--- src/rtl/snespad_pkg.sv ---
// Shared constants for the SNES pad event path: button bit positions and
// the layout of a press/release event word.
package snespad_pkg;

   localparam int unsigned BTN_B      = 0;
   localparam int unsigned BTN_Y      = 1;
   localparam int unsigned BTN_SELECT = 2;
   localparam int unsigned BTN_START  = 3;
   localparam int unsigned BTN_UP     = 4;
   localparam int unsigned BTN_DOWN   = 5;
   localparam int unsigned BTN_LEFT   = 6;
   localparam int unsigned BTN_RIGHT  = 7;
   localparam int unsigned BTN_A      = 8;
   localparam int unsigned BTN_X      = 9;
   localparam int unsigned BTN_L      = 10;
   localparam int unsigned BTN_R      = 11;

   localparam int unsigned EV_W       = 5;
   localparam int unsigned EV_LVL_BIT = 4;

   typedef logic [EV_W-1:0] ev_t;

   function automatic ev_t make_ev(input logic lvl, input logic [3:0] idx);
      return {lvl, idx};
   endfunction

endpackage

--- src/rtl/snespad_evfifo.sv ---
// First-word-fall-through event FIFO; head entry is presented whenever the FIFO
// is non-empty. Depth must be a power of two so the pointers wrap naturally.
module snespad_evfifo #(
   parameter int unsigned Depth = 8,
   parameter int unsigned Width = 5
) (
   input  logic                       clk_i,
   input  logic                       rst_ni,
   input  logic                       push_i,
   input  logic [Width-1:0]           push_data_i,
   input  logic                       pop_i,
   output logic [Width-1:0]           pop_data_o,
   output logic                       full_o,
   output logic                       empty_o,
   output logic [$clog2(Depth):0]     count_o
);

   localparam int unsigned AW = $clog2(Depth);

   logic [Width-1:0] mem_q [Depth];
   logic [AW-1:0]    wr_ptr_q, rd_ptr_q;
   logic [AW:0]      count_q;
   logic             do_push, do_pop;

   assign full_o     = (count_q == (AW+1)'(Depth));
   assign empty_o    = (count_q == '0);
   assign count_o    = count_q;
   assign pop_data_o = mem_q[rd_ptr_q];

   // A pop frees the slot a simultaneous push lands in, so push is legal when full.
   assign do_pop  = pop_i && !empty_o;
   assign do_push = push_i && (!full_o || do_pop);

   always_ff @(posedge clk_i) begin
      if (do_push) mem_q[wr_ptr_q] <= push_data_i;
   end

   always_ff @(posedge clk_i or negedge rst_ni) begin
      if (!rst_ni) begin
         wr_ptr_q <= '0;
         rd_ptr_q <= '0;
         count_q  <= '0;
      end else begin
         if (do_push) wr_ptr_q <= wr_ptr_q + 1'b1;
         if (do_pop)  rd_ptr_q <= rd_ptr_q + 1'b1;
         if (do_push && !do_pop)      count_q <= count_q + 1'b1;
         else if (do_pop && !do_push) count_q <= count_q - 1'b1;
      end
   end

endmodule

--- src/rtl/snespad_events.sv ---
// Debounces the SNES pad button word and turns each accepted change into
// per-button press/release events queued in a FIFO.
module snespad_events
   import snespad_pkg::*;
#(
   parameter int unsigned STABLE_CNT = 3,
   parameter int unsigned FIFO_DEPTH = 8
) (
   input  logic                          clk_i,
   input  logic                          rst_i,
   input  logic [15:0]                   vdata_i,
   input  logic                          vvalid_i,
   output logic [15:0]                   btn_o,
   output logic                          ev_valid_o,
   input  logic                          ev_ready_i,
   output logic [EV_W-1:0]               ev_data_o,
   output logic [$clog2(FIFO_DEPTH):0]   count_o,
   output logic                          overflow_o,
   input  logic                          ov_clr_i
);

   localparam logic [0:0] ST_IDLE = 1'b0;
   localparam logic [0:0] ST_SCAN = 1'b1;
   localparam logic [3:0] CNT_MAX = 4'(STABLE_CNT);

   logic [15:0] cand_q, cand_d, btn_q, pending_q;
   logic [3:0]  cnt_q, cnt_d, idx_q;
   logic [0:0]  state_q;
   logic        ov_q, commit, push, full, empty, drop;
   ev_t         push_data;

   always_comb begin
      cand_d = cand_q;
      cnt_d  = cnt_q;
      if (vvalid_i) begin
         if (vdata_i != cand_q) begin
            cand_d = vdata_i;
            cnt_d  = 4'd1;
         end else if (cnt_q < CNT_MAX) begin
            cnt_d = cnt_q + 4'd1;
         end
      end
   end

   // Evaluated on the updated debouncer state, so a request held over a scan
   // commits on the first idle cycle without any extra bookkeeping.
   assign commit    = (state_q == ST_IDLE) && (cnt_d >= CNT_MAX) && (cand_d != btn_q);
   assign push      = (state_q == ST_SCAN) && pending_q[idx_q];
   assign push_data = make_ev(btn_q[idx_q], idx_q);
   // Full implies non-empty, so a ready consumer always frees a slot.
   assign drop      = push && full && !ev_ready_i;

   always_ff @(posedge clk_i or negedge rst_i) begin
      if (!rst_i) begin
         cand_q    <= '0;
         cnt_q     <= '0;
         btn_q     <= '0;
         pending_q <= '0;
         idx_q     <= '0;
         state_q   <= ST_IDLE;
         ov_q      <= 1'b0;
      end else begin
         cand_q <= cand_d;
         cnt_q  <= cnt_d;
         if (commit) begin
            pending_q <= cand_d ^ btn_q;
            btn_q     <= cand_d;
            idx_q     <= '0;
            state_q   <= ST_SCAN;
         end else if (state_q == ST_SCAN) begin
            idx_q <= idx_q + 4'd1;
            if (idx_q == 4'd15) state_q <= ST_IDLE;
         end
         if (drop)          ov_q <= 1'b1;
         else if (ov_clr_i) ov_q <= 1'b0;
      end
   end

   snespad_evfifo #(
      .Depth (FIFO_DEPTH),
      .Width (EV_W)
   ) u_fifo (
      .clk_i       (clk_i),
      .rst_ni      (rst_i),
      .push_i      (push),
      .push_data_i (push_data),
      .pop_i       (ev_ready_i),
      .pop_data_o  (ev_data_o),
      .full_o      (full),
      .empty_o     (empty),
      .count_o     (count_o)
   );

   assign btn_o      = btn_q;
   assign ev_valid_o = !empty;
   assign overflow_o = ov_q;

endmodule

--- config.mk ---
export PLATFORM = ihp-sg13g2
export DESIGN_NAME = snespad_events
export DESIGN_NICKNAME = d
export VERILOG_FILES = /design/src/rtl/snespad_pkg.sv /design/src/rtl/snespad_evfifo.sv /design/src/rtl/snespad_events.sv
export SDC_FILE = /design/constraint.sdc
export NUM_CORES = 1
export LEC_CHECK = 0
export BUFFER_PORTS_ARGS = -buffer_cell sg13g2_buf_2
export CAP_MARGIN = 20
export CELL_PAD_IN_SITES_DETAIL_PLACEMENT = 1
export CELL_PAD_IN_SITES_GLOBAL_PLACEMENT = 2
export CORE_ASPECT_RATIO = 0.8
export CORE_MARGIN = 22
export CORE_UTILIZATION = 36
export CTS_CLUSTER_SIZE = 7
export DETAILED_ROUTE_END_ITERATION = 8
export PLACE_DENSITY_LB_ADDON = 0.2
export RECOVER_POWER = 100
export SYNTH_ARGS = -nofsm -noshare
export SYNTH_HDL_FRONTEND = slang
export SYNTH_HIERARCHICAL = 1
export SYNTH_SLANG_ARGS = --single-unit
--- constraint.sdc ---
create_clock -name clk_i -period 4.9 [get_ports clk_i]
set_clock_uncertainty 0.05 [all_clocks]
set_input_delay 0.49 -clock clk_i [delete_from_list [all_inputs] [get_ports clk_i]]
set_output_delay 0.49 -clock clk_i [all_outputs]
set_load 0.005 [all_outputs]
Yosys cells after proc, flatten, opt, wreduce, memory -nomap -nowiden --
Memories as Yosys holds them, arrays and structs flattened. Cells that the tools add are included.
Word-level totals: register bits 68, latch bits 0, RAM bits 40, bits in read-only memories 0, input bits 21, word-level logic and storage cells 65, memories kept 1
Memory list:
- u_fifo.mem_q | depth 8, width 5, rd ports 1, clocked after memory_dff 0, write ports 1, RTL line snespad_evfifo.sv:20 | logic [Width-1:0] mem_q [Depth];
Cells by class: add/sub/neg operators 6, multipliers 0, divide/modulo/power cells 0, magnitude comparators 3, eq/ne operators 4, shift operators 0, muxes and demuxes 20, bitwise logic cells 2, reductions and logical operators 19
Operators with widths (count):
- 16-bit 2-to-1 mux | 2
- 16-bit != test | 2
- 4-bit 2-to-1 mux | 7
- 16-bit XOR | 1
- 4-bit by 1-bit adder with 4-bit output (second input constant) | 3
- 1-bit logical AND | 9
- 1-bit 2-to-1 mux | 9
- 1-bit binary-select mux with 4-bit select | 2
- 4-bit == test (second input constant) | 2
- 3-bit by 1-bit adder with 3-bit output (second input constant) | 2
- 2-bit nonzero test | 3
- 1-bit logical NOT | 5
- 4-bit by 5-bit < comparator with 1-bit output (second input constant) | 1
- 4-bit by 2-bit greater-or-equal comparator with 1-bit output (second input constant) | 1
- 4-bit logical NOT | 1
- 4-bit by 2-bit < comparator with 1-bit output (second input constant) | 1
- 4-bit by 1-bit subtractor with 4-bit output (second input constant) | 1
- 1-bit logical OR | 1
- 1-bit inverter | 1

Longest topological paths before layout --
Gate-level depths: netlist (run 1).
word-level depth 9, gate-level depth with buffers 11, gate-level depth less buffers 9

Cells and area by module --
Netlist (run 1), hierarchy kept.
By module, submodules not included:
- snespad_events | times used 1, cells each 216, area each 5392.4 um^2
- snespad_evfifo | times used 1, cells each 178, area each 4459.6 um^2

Worst setup path before layout (run 1) --
OpenSTA, ideal clock, no wires.
path type input-to-reg, start point in vvalid_i, end point reg pending_q[10], arrival time 1.579 ns, required time 4.728 ns, slack 3.149 ns, cell stages on the path 10, buffers on the path 4, path through buf_16 buf_16 mux2_2 xor2_1 nor4_1 and2_1 a221oi_1 buf_8 buf_16 mux2_1
RTL lines:
- from (decl) | RTL line snespad_events.sv:12 | input logic vvalid_i,
- 16-bit 2-to-1 mux | RTL line snespad_events.sv:35 | if (vvalid_i) begin
- named net cand_d[9] | RTL line snespad_events.sv:26 | logic [15:0] cand_q, cand_d, btn_q, pending_q;
- 16-bit != test | RTL line snespad_events.sv:47 | assign commit = (state_q == ST_IDLE) && (cnt_d >= CNT_MAX) && (cand_d != btn_q);
- 1-bit logical AND | RTL line snespad_events.sv:47
- to (signal assigned) | RTL line snespad_events.sv:66 | pending_q <= cand_d ^ btn_q;
- to (decl) | RTL line snespad_events.sv:26
The timed path passes the listed nets, and every way through them passes these cells. A chain may end at the register's enable or synchronous reset.

Worst setup path in the final report (run 1) --
start point in vvalid_i, end point reg btn_q[15] (netlist: btn_o[15])
RTL lines:
- 16-bit 2-to-1 mux | RTL line snespad_events.sv:35
- named net cand_d[1] | RTL line snespad_events.sv:26
- 16-bit != test | RTL line snespad_events.sv:47
- 1-bit logical AND | RTL line snespad_events.sv:47
- to (signal assigned) | RTL line snespad_events.sv:67 | btn_q <= cand_d;
- to (decl) | RTL line snespad_events.sv:26
The timed path passes the listed nets, and every way through them passes these cells.

==> impl_metrics.py, run 1 <==
metrics = {
    "drt": {
        "firstDrtPassIters": 4,
        "ant_nets": 0,
        "drtIter0Drc": 130,
        "route.detailed.drc": 0,
        "vias": 3220,
        "wl_per_cell_um": 33.6,
        "viasPerCell": 6.29,
        "drt-total-wl_mm": 17.2,
    },
    "synthesis": {
        "syn_avg_cell_area_um2": 25.0,
        "synth_area_leaders": "dfrbpq_1 (54%), mux2_1 (15%), mux4_1 (6.2%), xor2_1 (5.3%), mux2_2 (4.5%)",
        "synth_cell_types": 35,
        "synth_compound_area_share_pct": 2.39,
        "synthSimpleGateAreaFrac_pct": 6.87,
        "synth_comb_area_leader": "multiplexers",
        "ys_seq_area_share_pct": 53.7,
        "syn_area_mm2": 0.00985,
        "synth.top_cell.area_share_pct": 53.7,
        "synth_top_area_cell": "dfrbpq_1",
        "muxShareOfSynthArea_pct": 25.2,
        "ys.warnings.count": 4,
        "ys_ff_latch": 108,
        "syn_inst": 394,
        "synth-xor-area-share_pct": 6.34,
    },
    "floorplanning": {
        "initial_core_util_pct": 37.1,
        "fp.dieH_um": 192,
        "die_area_mm2": 0.0440,
        "die_w_um": 229,
        "placementRows": 38,
        "taps": 0,
        "core_area_mm2": 0.0265,
        "io_pins": 48,
    },
    "timing": {
        "drv_fanout": 1,
        "hold_viol": 0,
        "setup_viol": 0,
        "fin_setup_tns_ns": 0,
        "setup_slack_ns": 2.49,
        "worst_pin_slew_ns": 0.573,
        "maxSlewHeadroom_pct": 77.1,
        "period_minus_slack_ns": 2.41,
        "rsz0062_at_grt": "no",
        "hold-worst-slack_ns": 0.222,
        "drv_slew": 0,
        "fin_crit_sh_pct": 49.3,
        "fmax_mhz": 414,
    },
    "pwr": {
        "p_total_mw": 3.61,
        "seq_power_share_pct": 51.9,
        "clockPowerShare_pct": 20.6,
        "p_leak_nw": 1000,
        "p_int_mw": 2.75,
        "p_sw_share_pct": 24.0,
        "powerDensity_mw_per_mm2": 328,
        "ir_worst_vdd_mv": 4.28,
        "combPwrFrac_pct": 27.5,
        "p_sw_mw": 0.866,
    },
    "cts": {
        "cts_setup_buffers": 0,
        "clk_latency_ns": 0.30,
        "cts_sinks": 108,
        "cts_tree": "built",
        "cts-root-buf": "buf_8",
        "cts.repair.resized": 0,
        "clk_pin_slew_ns": 0.03,
        "clockBufferDepth": 2,
        "cts_inserted_buffers": 17,
        "cts-htree-levels": 4,
        "holdBufCountCts": 0,
    },
    "setup_path": {
        "r2r_slack_ns": 2.68,
        "critPathRequiredTime_ns": 5.03,
        "crit_top_cell": "buf_1",
        "startpoint_type": "input port",
        "r2r_start": "idx_q[0]",
        "critPathArrivalTime_ns": 2.55,
        "end_kind": "register",
        "slowest_stage": "a221oi_1",
        "rr_endpoint": "u_fifo/mem_q[6][4]",
        "r2r.worst_path.cells": 10,
        "critPathBufInv": 5,
        "crit_fanout": 8,
        "crit_chain": "buf_1, buf_1, buf_1, mux2_1, xor2_1, nor4_1, and2_1, a221oi_1, buf_1, buf_1, mux2_2",
        "slowest_delay_ns": 0.29,
        "path_class": "input port to register",
        "critPathTopFamily": "buffers and inverters",
    },
    "min_path": {
        "hold_path.class": "register to register",
        "min_path_cells": 1,
        "holdPathEnd": "cnt_q[2]",
        "min_from": "cnt_q[2]",
    },
    "global_routing": {
        "antenna_found_initial": 0,
        "grt_overflow": 0,
        "grt_pass1_vias": 3730,
        "grt_max_degree": 17,
        "grt_pass1_wl_mm": 27.0,
        "grt.total_usage_pct": 5.59,
    },
    "place": {
        "gp_congestion": 0.483,
        "numPortBuffers": 47,
        "dp_hpwl_mm": 13.2,
        "pre_cts_slack_ns": 2.19,
        "place_area_mm2": 0.0103,
    },
    "final_layout": {
        "n_antenna_cell": 0,
        "num-nets-final": 531,
        "drive_gt1_share_pct": 8.98,
        "final_cell_area_mm2": 0.0110,
        "final_common_cell": "dfrbpq_1",
        "layout_common_cells": "dfrbpq_1 (108), mux2_1 (90), buf_1 (67), tiehi (40), xor2_1 (36)",
        "area_growth_pct": 11.8,
    },
    "job": {
        "cap_violations": 0,
    },
    "run_status": {
        "violations": "fanout limit",
        "status": "finished with violations",
    },
}
through the flow:
stage / util (%) / cells
global route: 41.5 / 512
CTS: 41.8 / 512
global placement: 38.9 / 491
floorplan: - / 433
finish: 41.5 / 512
detailed placement: 38.9 / 491
cell type report:
type | count | area [um2]
Sequential cell | 108 | 5290
Clock inverter | 4 | 21.8
Fill cell | 1701 | 15500
Tie cell | 40 | 290
Inverter | 7 | 38.1
Clock buffer | 17 | 749
Multi-Input combinational cell | 252 | 3980
Timing Repair Buffer | 84 | 640
state kept, by name, indices dropped and copies added (netlist names):
register	count
u_fifo/mem_q	40
u_fifo/wr_ptr_q	3
pending_q	16
btn_o	16
overflow_o	1
state_q	1
u_fifo/count_o	4
cnt_q	4
u_fifo/rd_ptr_q	3
idx_q	4
cand_q	16
cell families (layout without fill, tap and decap cells):
| family | Yosys count | after routing |
|---|---|---|
| AND/OR/NAND/NOR | 69 | 69 |
| XOR/XNOR | 43 | 43 |
| flip-flops | 108 | 108 |
| multiplexers | 117 | 117 |
| other | 1 | 40 |
| buffers and inverters | 33 | 112 |
| AO/OA/AOI/OAI | 23 | 23 |
per-layer routing:
layer | GRT usage, % | wire (um) | vias up
Metal1 | - | - | 1712
Metal2 | 12.9 | 8860 | 1493
Metal3 | 9.70 | 8280 | 15
Metal4 | 0.0406 | 71 | 0
Metal5 | 0 | 0 | -
power groups by stage:
stage / Combinational (mW) / Sequential (mW) / Clock (mW)
after floorplan: 0.780 / 1.83 / 0
after global placement: 1.03 / 1.89 / 0
after detailed placement: 1.04 / 1.90 / 0
after CTS: 1.05 / 1.89 / 0.756
after global routing: 1.10 / 1.92 / 0.791
final: 0.995 / 1.88 / 0.743
worst max-delay path by stage:
stage,from,to,depth (start not counted)
global placement,vvalid_i,btn_o[15],11
detailed placement,vvalid_i,btn_o[15],11
floorplan,vvalid_i,pending_q[10],10
finish,vvalid_i,btn_o[15],11
CTS,vvalid_i,btn_o[15],11
global route,vvalid_i,btn_o[15],11
synth_stat cells:
master,count
nand2b_1,7
nor2_2,1
nor2b_2,1
tiehi,1
a21o_1,2
buf_2,2
buf_1,7
nor3_2,1
nor3_1,2
a21oi_1,4
a22oi_1,5
nand2_1,7
nand3_1,7
mux2_1,79
nand4_1,10
and2_1,6
inv_1,7
nor2_1,8
nor2b_1,5
nor4_1,8
buf_16,5
mux2_2,22
dfrbpq_1,108
nor4_2,1
a221oi_1,2
mux4_1,16
and3_1,1
xnor2_1,7
buf_8,3
or3_1,1
o21ai_1,10
xor2_1,36
buf_4,9
and4_1,1
nand3b_1,2
No activity file was read; power rests on OpenSTA's default activity.
==> run 2: changes to the inputs <==
clock period = 2.3 ns   (was 4.9 ns; I/O delays follow)
==> run 2 against run 1 <==
The run still ends with fanout limit unresolved; routed wire length grew 3.5%; setup slack lost 2.3 ns; sequential power grew 110%; combinational power grew 120%; final area grew 0.82%; first-iteration DRC count shrank 27%; via count grew 1.9%; core utilization grew 0.34 points; sequential share of layout area shrank 0.39 points; final cell count grew 1.6%; non-clock buffer count grew 8; register-to-register slack lost 2.4 ns; critical path type unchanged.
==> impl_metrics.py, run 2 (same netlist as run 1, synthesis figures left out) <==
metrics = {
    "floorplanning": {
        "core_area_mm2": 0.0265,
        "initial_core_util_pct": 37.1,
        "io_pins": 48,
        "fp.dieH_um": 192,
        "taps": 0,
        "die_w_um": 229,
        "placementRows": 38,
        "die_area_mm2": 0.0440,
    },
    "cts": {
        "clk_latency_ns": 0.30,
        "holdBufCountCts": 1,
        "clk_pin_slew_ns": 0.03,
        "cts-root-buf": "buf_8",
        "cts_setup_buffers": 0,
        "cts_tree": "built",
        "cts.repair.resized": 0,
        "cts-htree-levels": 4,
        "clockBufferDepth": 2,
        "cts_inserted_buffers": 17,
        "cts_sinks": 108,
    },
    "min_path": {
        "hold_path.class": "input port to register",
    },
    "drt": {
        "route.detailed.drc": 0,
        "ant_nets": 0,
        "vias": 3280,
        "viasPerCell": 6.31,
        "firstDrtPassIters": 4,
        "drt-total-wl_mm": 17.8,
        "wl_per_cell_um": 34.2,
        "drtIter0Drc": 95,
    },
    "timing": {
        "fmax_mhz": 483,
        "drv_slew": 0,
        "period_minus_slack_ns": 2.07,
        "rsz0062_at_grt": "no",
        "hold_viol": 0,
        "maxSlewHeadroom_pct": 82.1,
        "fin_setup_tns_ns": 0,
        "drv_fanout": 1,
        "worst_pin_slew_ns": 0.450,
        "fin_crit_sh_pct": 90.0,
        "setup_slack_ns": 0.231,
        "setup_viol": 0,
    },
    "pwr": {
        "seq_power_share_pct": 51.8,
        "p_leak_nw": 998,
        "p_sw_share_pct": 24.3,
        "combPwrFrac_pct": 27.7,
        "p_int_mw": 5.88,
        "p_sw_mw": 1.89,
        "powerDensity_mw_per_mm2": 700,
        "clockPowerShare_pct": 20.5,
        "ir_worst_vdd_mv": 6.32,
    },
    "place": {
        "dp_cells": 498,
        "pre_cts_slack_ns": 0.154,
        "dp_hpwl_mm": 13.8,
        "numPortBuffers": 47,
        "gp_congestion": 0.485,
    },
    "final_layout": {
        "largest_register_ffs": 40,
        "layout_common_cells": "dfrbpq_1 (108), mux2_1 (88), buf_1 (71), tiehi (40), xor2_1 (36)",
        "num-nets-final": 539,
        "area_growth_pct": 12.7,
        "fillCellCount": 1697,
        "drive_gt1_share_pct": 9.81,
        "final_common_cell": "dfrbpq_1",
        "largest-register": "u_fifo/mem_q",
        "finish.utilization_pct": 41.8,
        "fin_cells": 520,
        "n_antenna_cell": 0,
    },
    "setup_path": {
        "startpoint_type": "input port",
        "end_kind": "register",
        "path_class": "input port to register",
        "crit_fanout": 8,
        "critPathArrivalTime_ns": 2.20,
        "critPathRequiredTime_ns": 2.43,
    },
    "global_routing": {
        "grt_max_degree": 17,
        "grt_pass1_vias": 3759,
        "grt.total_usage_pct": 5.65,
        "grt_overflow": 0,
        "antenna_found_initial": 0,
        "grt_pass1_wl_mm": 27.3,
    },
    "job": {
        "cap_violations": 0,
    },
    "run_status": {
        "violations": "fanout limit",
        "status": "finished with violations",
    },
}
run 2: critical path, cell delays in order:
cell and delay (ns):
buf_1 0.19, buf_1 0.27, mux2_1 0.25, xor2_1 0.19, nor4_1 0.10, and2_1 0.09
a221oi_1 0.16, buf_1 0.17, buf_1 0.25, buf_1 0.19, a21o_1 0.10
run 2: routing by layer:
metal	vias to the layer above	routed length [um]	GRT usage, %
Metal5	-	0	0
Metal4	0	39	0
Metal2	1535	8800	12.6
Metal3	13	8970	10.2
Metal1	1732	-	-
run 2: area by class of cell:
| class | instances | area [um2] | share of cell area, % |
|---|---|---|---|
| clock inverter | 4 | 21.8 | 0.196 |
| inverter | 7 | 38.1 | 0.343 |
| multi-input combinational | 252 | 3980 | 35.9 |
| sequential | 108 | 5290 | 47.7 |
| tie | 40 | 290 | 2.61 |
| timing repair buffer | 92 | 728 | 6.55 |
| clock buffer | 17 | 749 | 6.75 |
run 2: worst paths after layout:
check                           slack, ns  cells past startpoint                  to        from
worst max register to register       0.25                     11  u_fifo/mem_q[6][4]    idx_q[0]
worst min-delay path                 0.12                      2           cand_q[4]  vdata_i[4]
max in group asynchronous            1.25                      4             state_q       rst_i
worst min register to register       0.22                      1            cnt_q[3]    cnt_q[3]
min in group asynchronous            0.22                      1          cand_q[11]       rst_i
worst max-delay path                 0.23                     11             state_q    vvalid_i
run 2: power groups by stage:
stage / sequential, mW / combinational (mW) / clock [mW]
3_5_place_dp: 4.05 / 2.25 / 0
5_1_grt: 4.10 / 2.38 / 1.69
6_report: 4.03 / 2.15 / 1.59
2_1_floorplan: 3.89 / 1.66 / 0
3_3_place_gp: 4.05 / 2.22 / 0
4_1_cts: 4.04 / 2.26 / 1.61
run 2: stage by stage:
stage	total power, mW	cell area (um2)	hold WS [ns]
2_1_floorplan	5.55	10100	0.205
3_3_place_gp	6.27	10400	0.213
3_5_place_dp	6.30	10400	0.217
4_1_cts	7.91	11200	0.0927
5_1_grt	8.16	11100	0.0927
6_report	7.77	11100	0.119
==> run 3: changes to the inputs <==
REMOVE_ABC_BUFFERS = 1   (was default)
==> run 3 against run 2 <==
The flow still finishes with violations (fanout limit); count of clock-buffer cells in the layout is the same; die area stayed put; clock power is essentially flat; critical path type unchanged; largest cell class unchanged; largest power group unchanged.
==> impl_metrics.py, run 3 (same netlist as run 1, synthesis figures left out) <==
metrics = {
    "run_status": {
        "status": "finished with violations",
        "violations": "fanout limit",
    },
    "drt": {
        "ant_nets": 0,
        "wl_per_cell_um": 33.4,
        "drtIter0Drc": 66,
        "viasPerCell": 6.28,
        "vias": 3234,
        "drt-total-wl_mm": 17.2,
        "route.detailed.drc": 0,
        "firstDrtPassIters": 4,
    },
    "final_layout": {
        "layout_common_cells": "dfrbpq_1 (108), mux2_1 (89), buf_1 (67), tiehi (40), xor2_1 (36)",
        "area_growth_pct": 12.1,
        "finish.utilization_pct": 41.6,
        "largest-register": "u_fifo/mem_q",
        "drive_gt1_share_pct": 9.90,
        "largest_register_ffs": 40,
        "num-nets-final": 534,
        "final_common_cell": "dfrbpq_1",
        "n_antenna_cell": 0,
    },
    "floorplanning": {
        "die_w_um": 229,
        "taps": 0,
        "initial_core_util_pct": 37.1,
        "core_area_mm2": 0.0265,
        "io_pins": 48,
        "placementRows": 38,
        "die_area_mm2": 0.0440,
        "fp.dieH_um": 192,
    },
    "cts": {
        "cts-root-buf": "buf_8",
        "clk_latency_ns": 0.30,
        "cts-htree-levels": 4,
        "cts_inserted_buffers": 17,
        "clockBufferDepth": 2,
        "holdBufCountCts": 0,
        "cts_setup_buffers": 0,
        "cts_sinks": 108,
        "clk_pin_slew_ns": 0.03,
        "cts_tree": "built",
        "cts.repair.resized": 0,
    },
    "global_routing": {
        "grt_overflow": 0,
        "antenna_found_initial": 0,
        "grt.total_usage_pct": 5.49,
        "grt_pass1_vias": 3716,
        "grt_max_degree": 17,
        "grt_pass1_wl_mm": 26.8,
    },
    "place": {
        "gp_congestion": 0.497,
        "pre_cts_slack_ns": 0.227,
        "numPortBuffers": 47,
        "dp_hpwl_mm": 13.2,
    },
    "timing": {
        "hold-worst-slack_ns": 0.0300,
        "drv_slew": 0,
        "setup_viol": 0,
        "period_minus_slack_ns": 2.07,
        "worst_pin_slew_ns": 0.493,
        "hold_viol": 0,
        "fmax_mhz": 483,
        "maxSlewHeadroom_pct": 80.3,
        "drv_fanout": 1,
        "rsz0062_at_grt": "no",
        "setup_slack_ns": 0.231,
        "fin_crit_sh_pct": 89.9,
    },
    "setup_path": {
        "path_class": "input port to register",
        "end_kind": "register",
        "slowest_stage": "buf_1",
        "startpoint_type": "input port",
        "critPathArrivalTime_ns": 2.20,
        "crit_top_cell": "buf_1",
        "crit_fanout": 8,
        "slowest_delay_ns": 0.28,
        "crit_chain": "buf_1, buf_1, mux2_1, xor2_1, nor4_1, and2_1, a221oi_1, buf_1, buf_1, mux2_2",
        "critPathRequiredTime_ns": 2.43,
    },
    "min_path": {
        "hold_path.class": "input port to register",
    },
    "pwr": {
        "p_leak_nw": 1000,
        "powerDensity_mw_per_mm2": 697,
        "ir_worst_vdd_mv": 4.50,
    },
    "job": {
        "cap_violations": 0,
    },
}
-- run 3: cell count changes in the layout (fill, tap and decap cells not counted), sizes merged --
| cell | delta |
|---|---|
| dlygate4sd3 | -1 |
| buf | -4 |
-- run 3: routing by layer --
| metal | routed length, um | vias up | global-route usage [%] | part of all wire (%) |
|---|---|---|---|---|
| Metal5 | 0 | - | 0 | 0 |
| Metal2 | 8420 | 1503 | 12.2 | 49 |
| Metal1 | - | 1717 | - | - |
| Metal4 | 26 | 0 | 0 | 0.15 |
| Metal3 | 8770 | 14 | 9.97 | 51 |
-- run 3: cell type report --
cell class,instances,area (um2)
Clock buffer,17,749
Clock inverter,4,21.8
Fill cell,1693,15500
Inverter,7,38.1
Multi-Input combinational cell,252,3990
Sequential cell,108,5290
Tie cell,40,290
Timing Repair Buffer,87,668
-- run 3: per-stage QoR --
| step | TNS (ns) | std cells | area, um2 | power [mW] |
|---|---|---|---|---|
| 2_1_floorplan | -23.45 | 407 | 9640 | 5.46 |
| 3_3_place_gp | 0 | 494 | 10400 | 6.21 |
| 3_5_place_dp | 0 | 494 | 10400 | 6.24 |
| 4_1_cts | 0 | 515 | 11100 | 7.86 |
| 5_1_grt | 0 | 515 | 11000 | 8.11 |
| 6_report | 0 | 515 | 11000 | 7.70 |
-- run 3: worst paths after layout --
kind                            from      endpoint  slack (ns)  cells past startpoint
max                         vvalid_i  pending_q[4]        0.23                     10
min                         ov_clr_i    overflow_o        0.03                      2
max reg2reg                cand_q[7]  pending_q[4]        0.23                      7
min reg2reg                 cnt_q[3]      cnt_q[3]        0.22                      1
max in group asynchronous      rst_i     cand_q[7]        1.23                      4
min in group asynchronous      rst_i     btn_o[12]        0.20                      1
-- run 3: critical path: cells and delay by family --
kind            cells  cell delay (ns)
xor+xnor            1             0.18
buf+inv             4             0.94
mux                 2             0.48
simple gates        2             0.17
compound gates      1             0.18
-- run 3: report_power, final --
group | internal [mW] | total [mW] | switching (mW)
registers | 3.58 | 4.01 | 0.434
clock network | 1.05 | 1.59 | 0.543
logic | 1.23 | 2.10 | 0.869
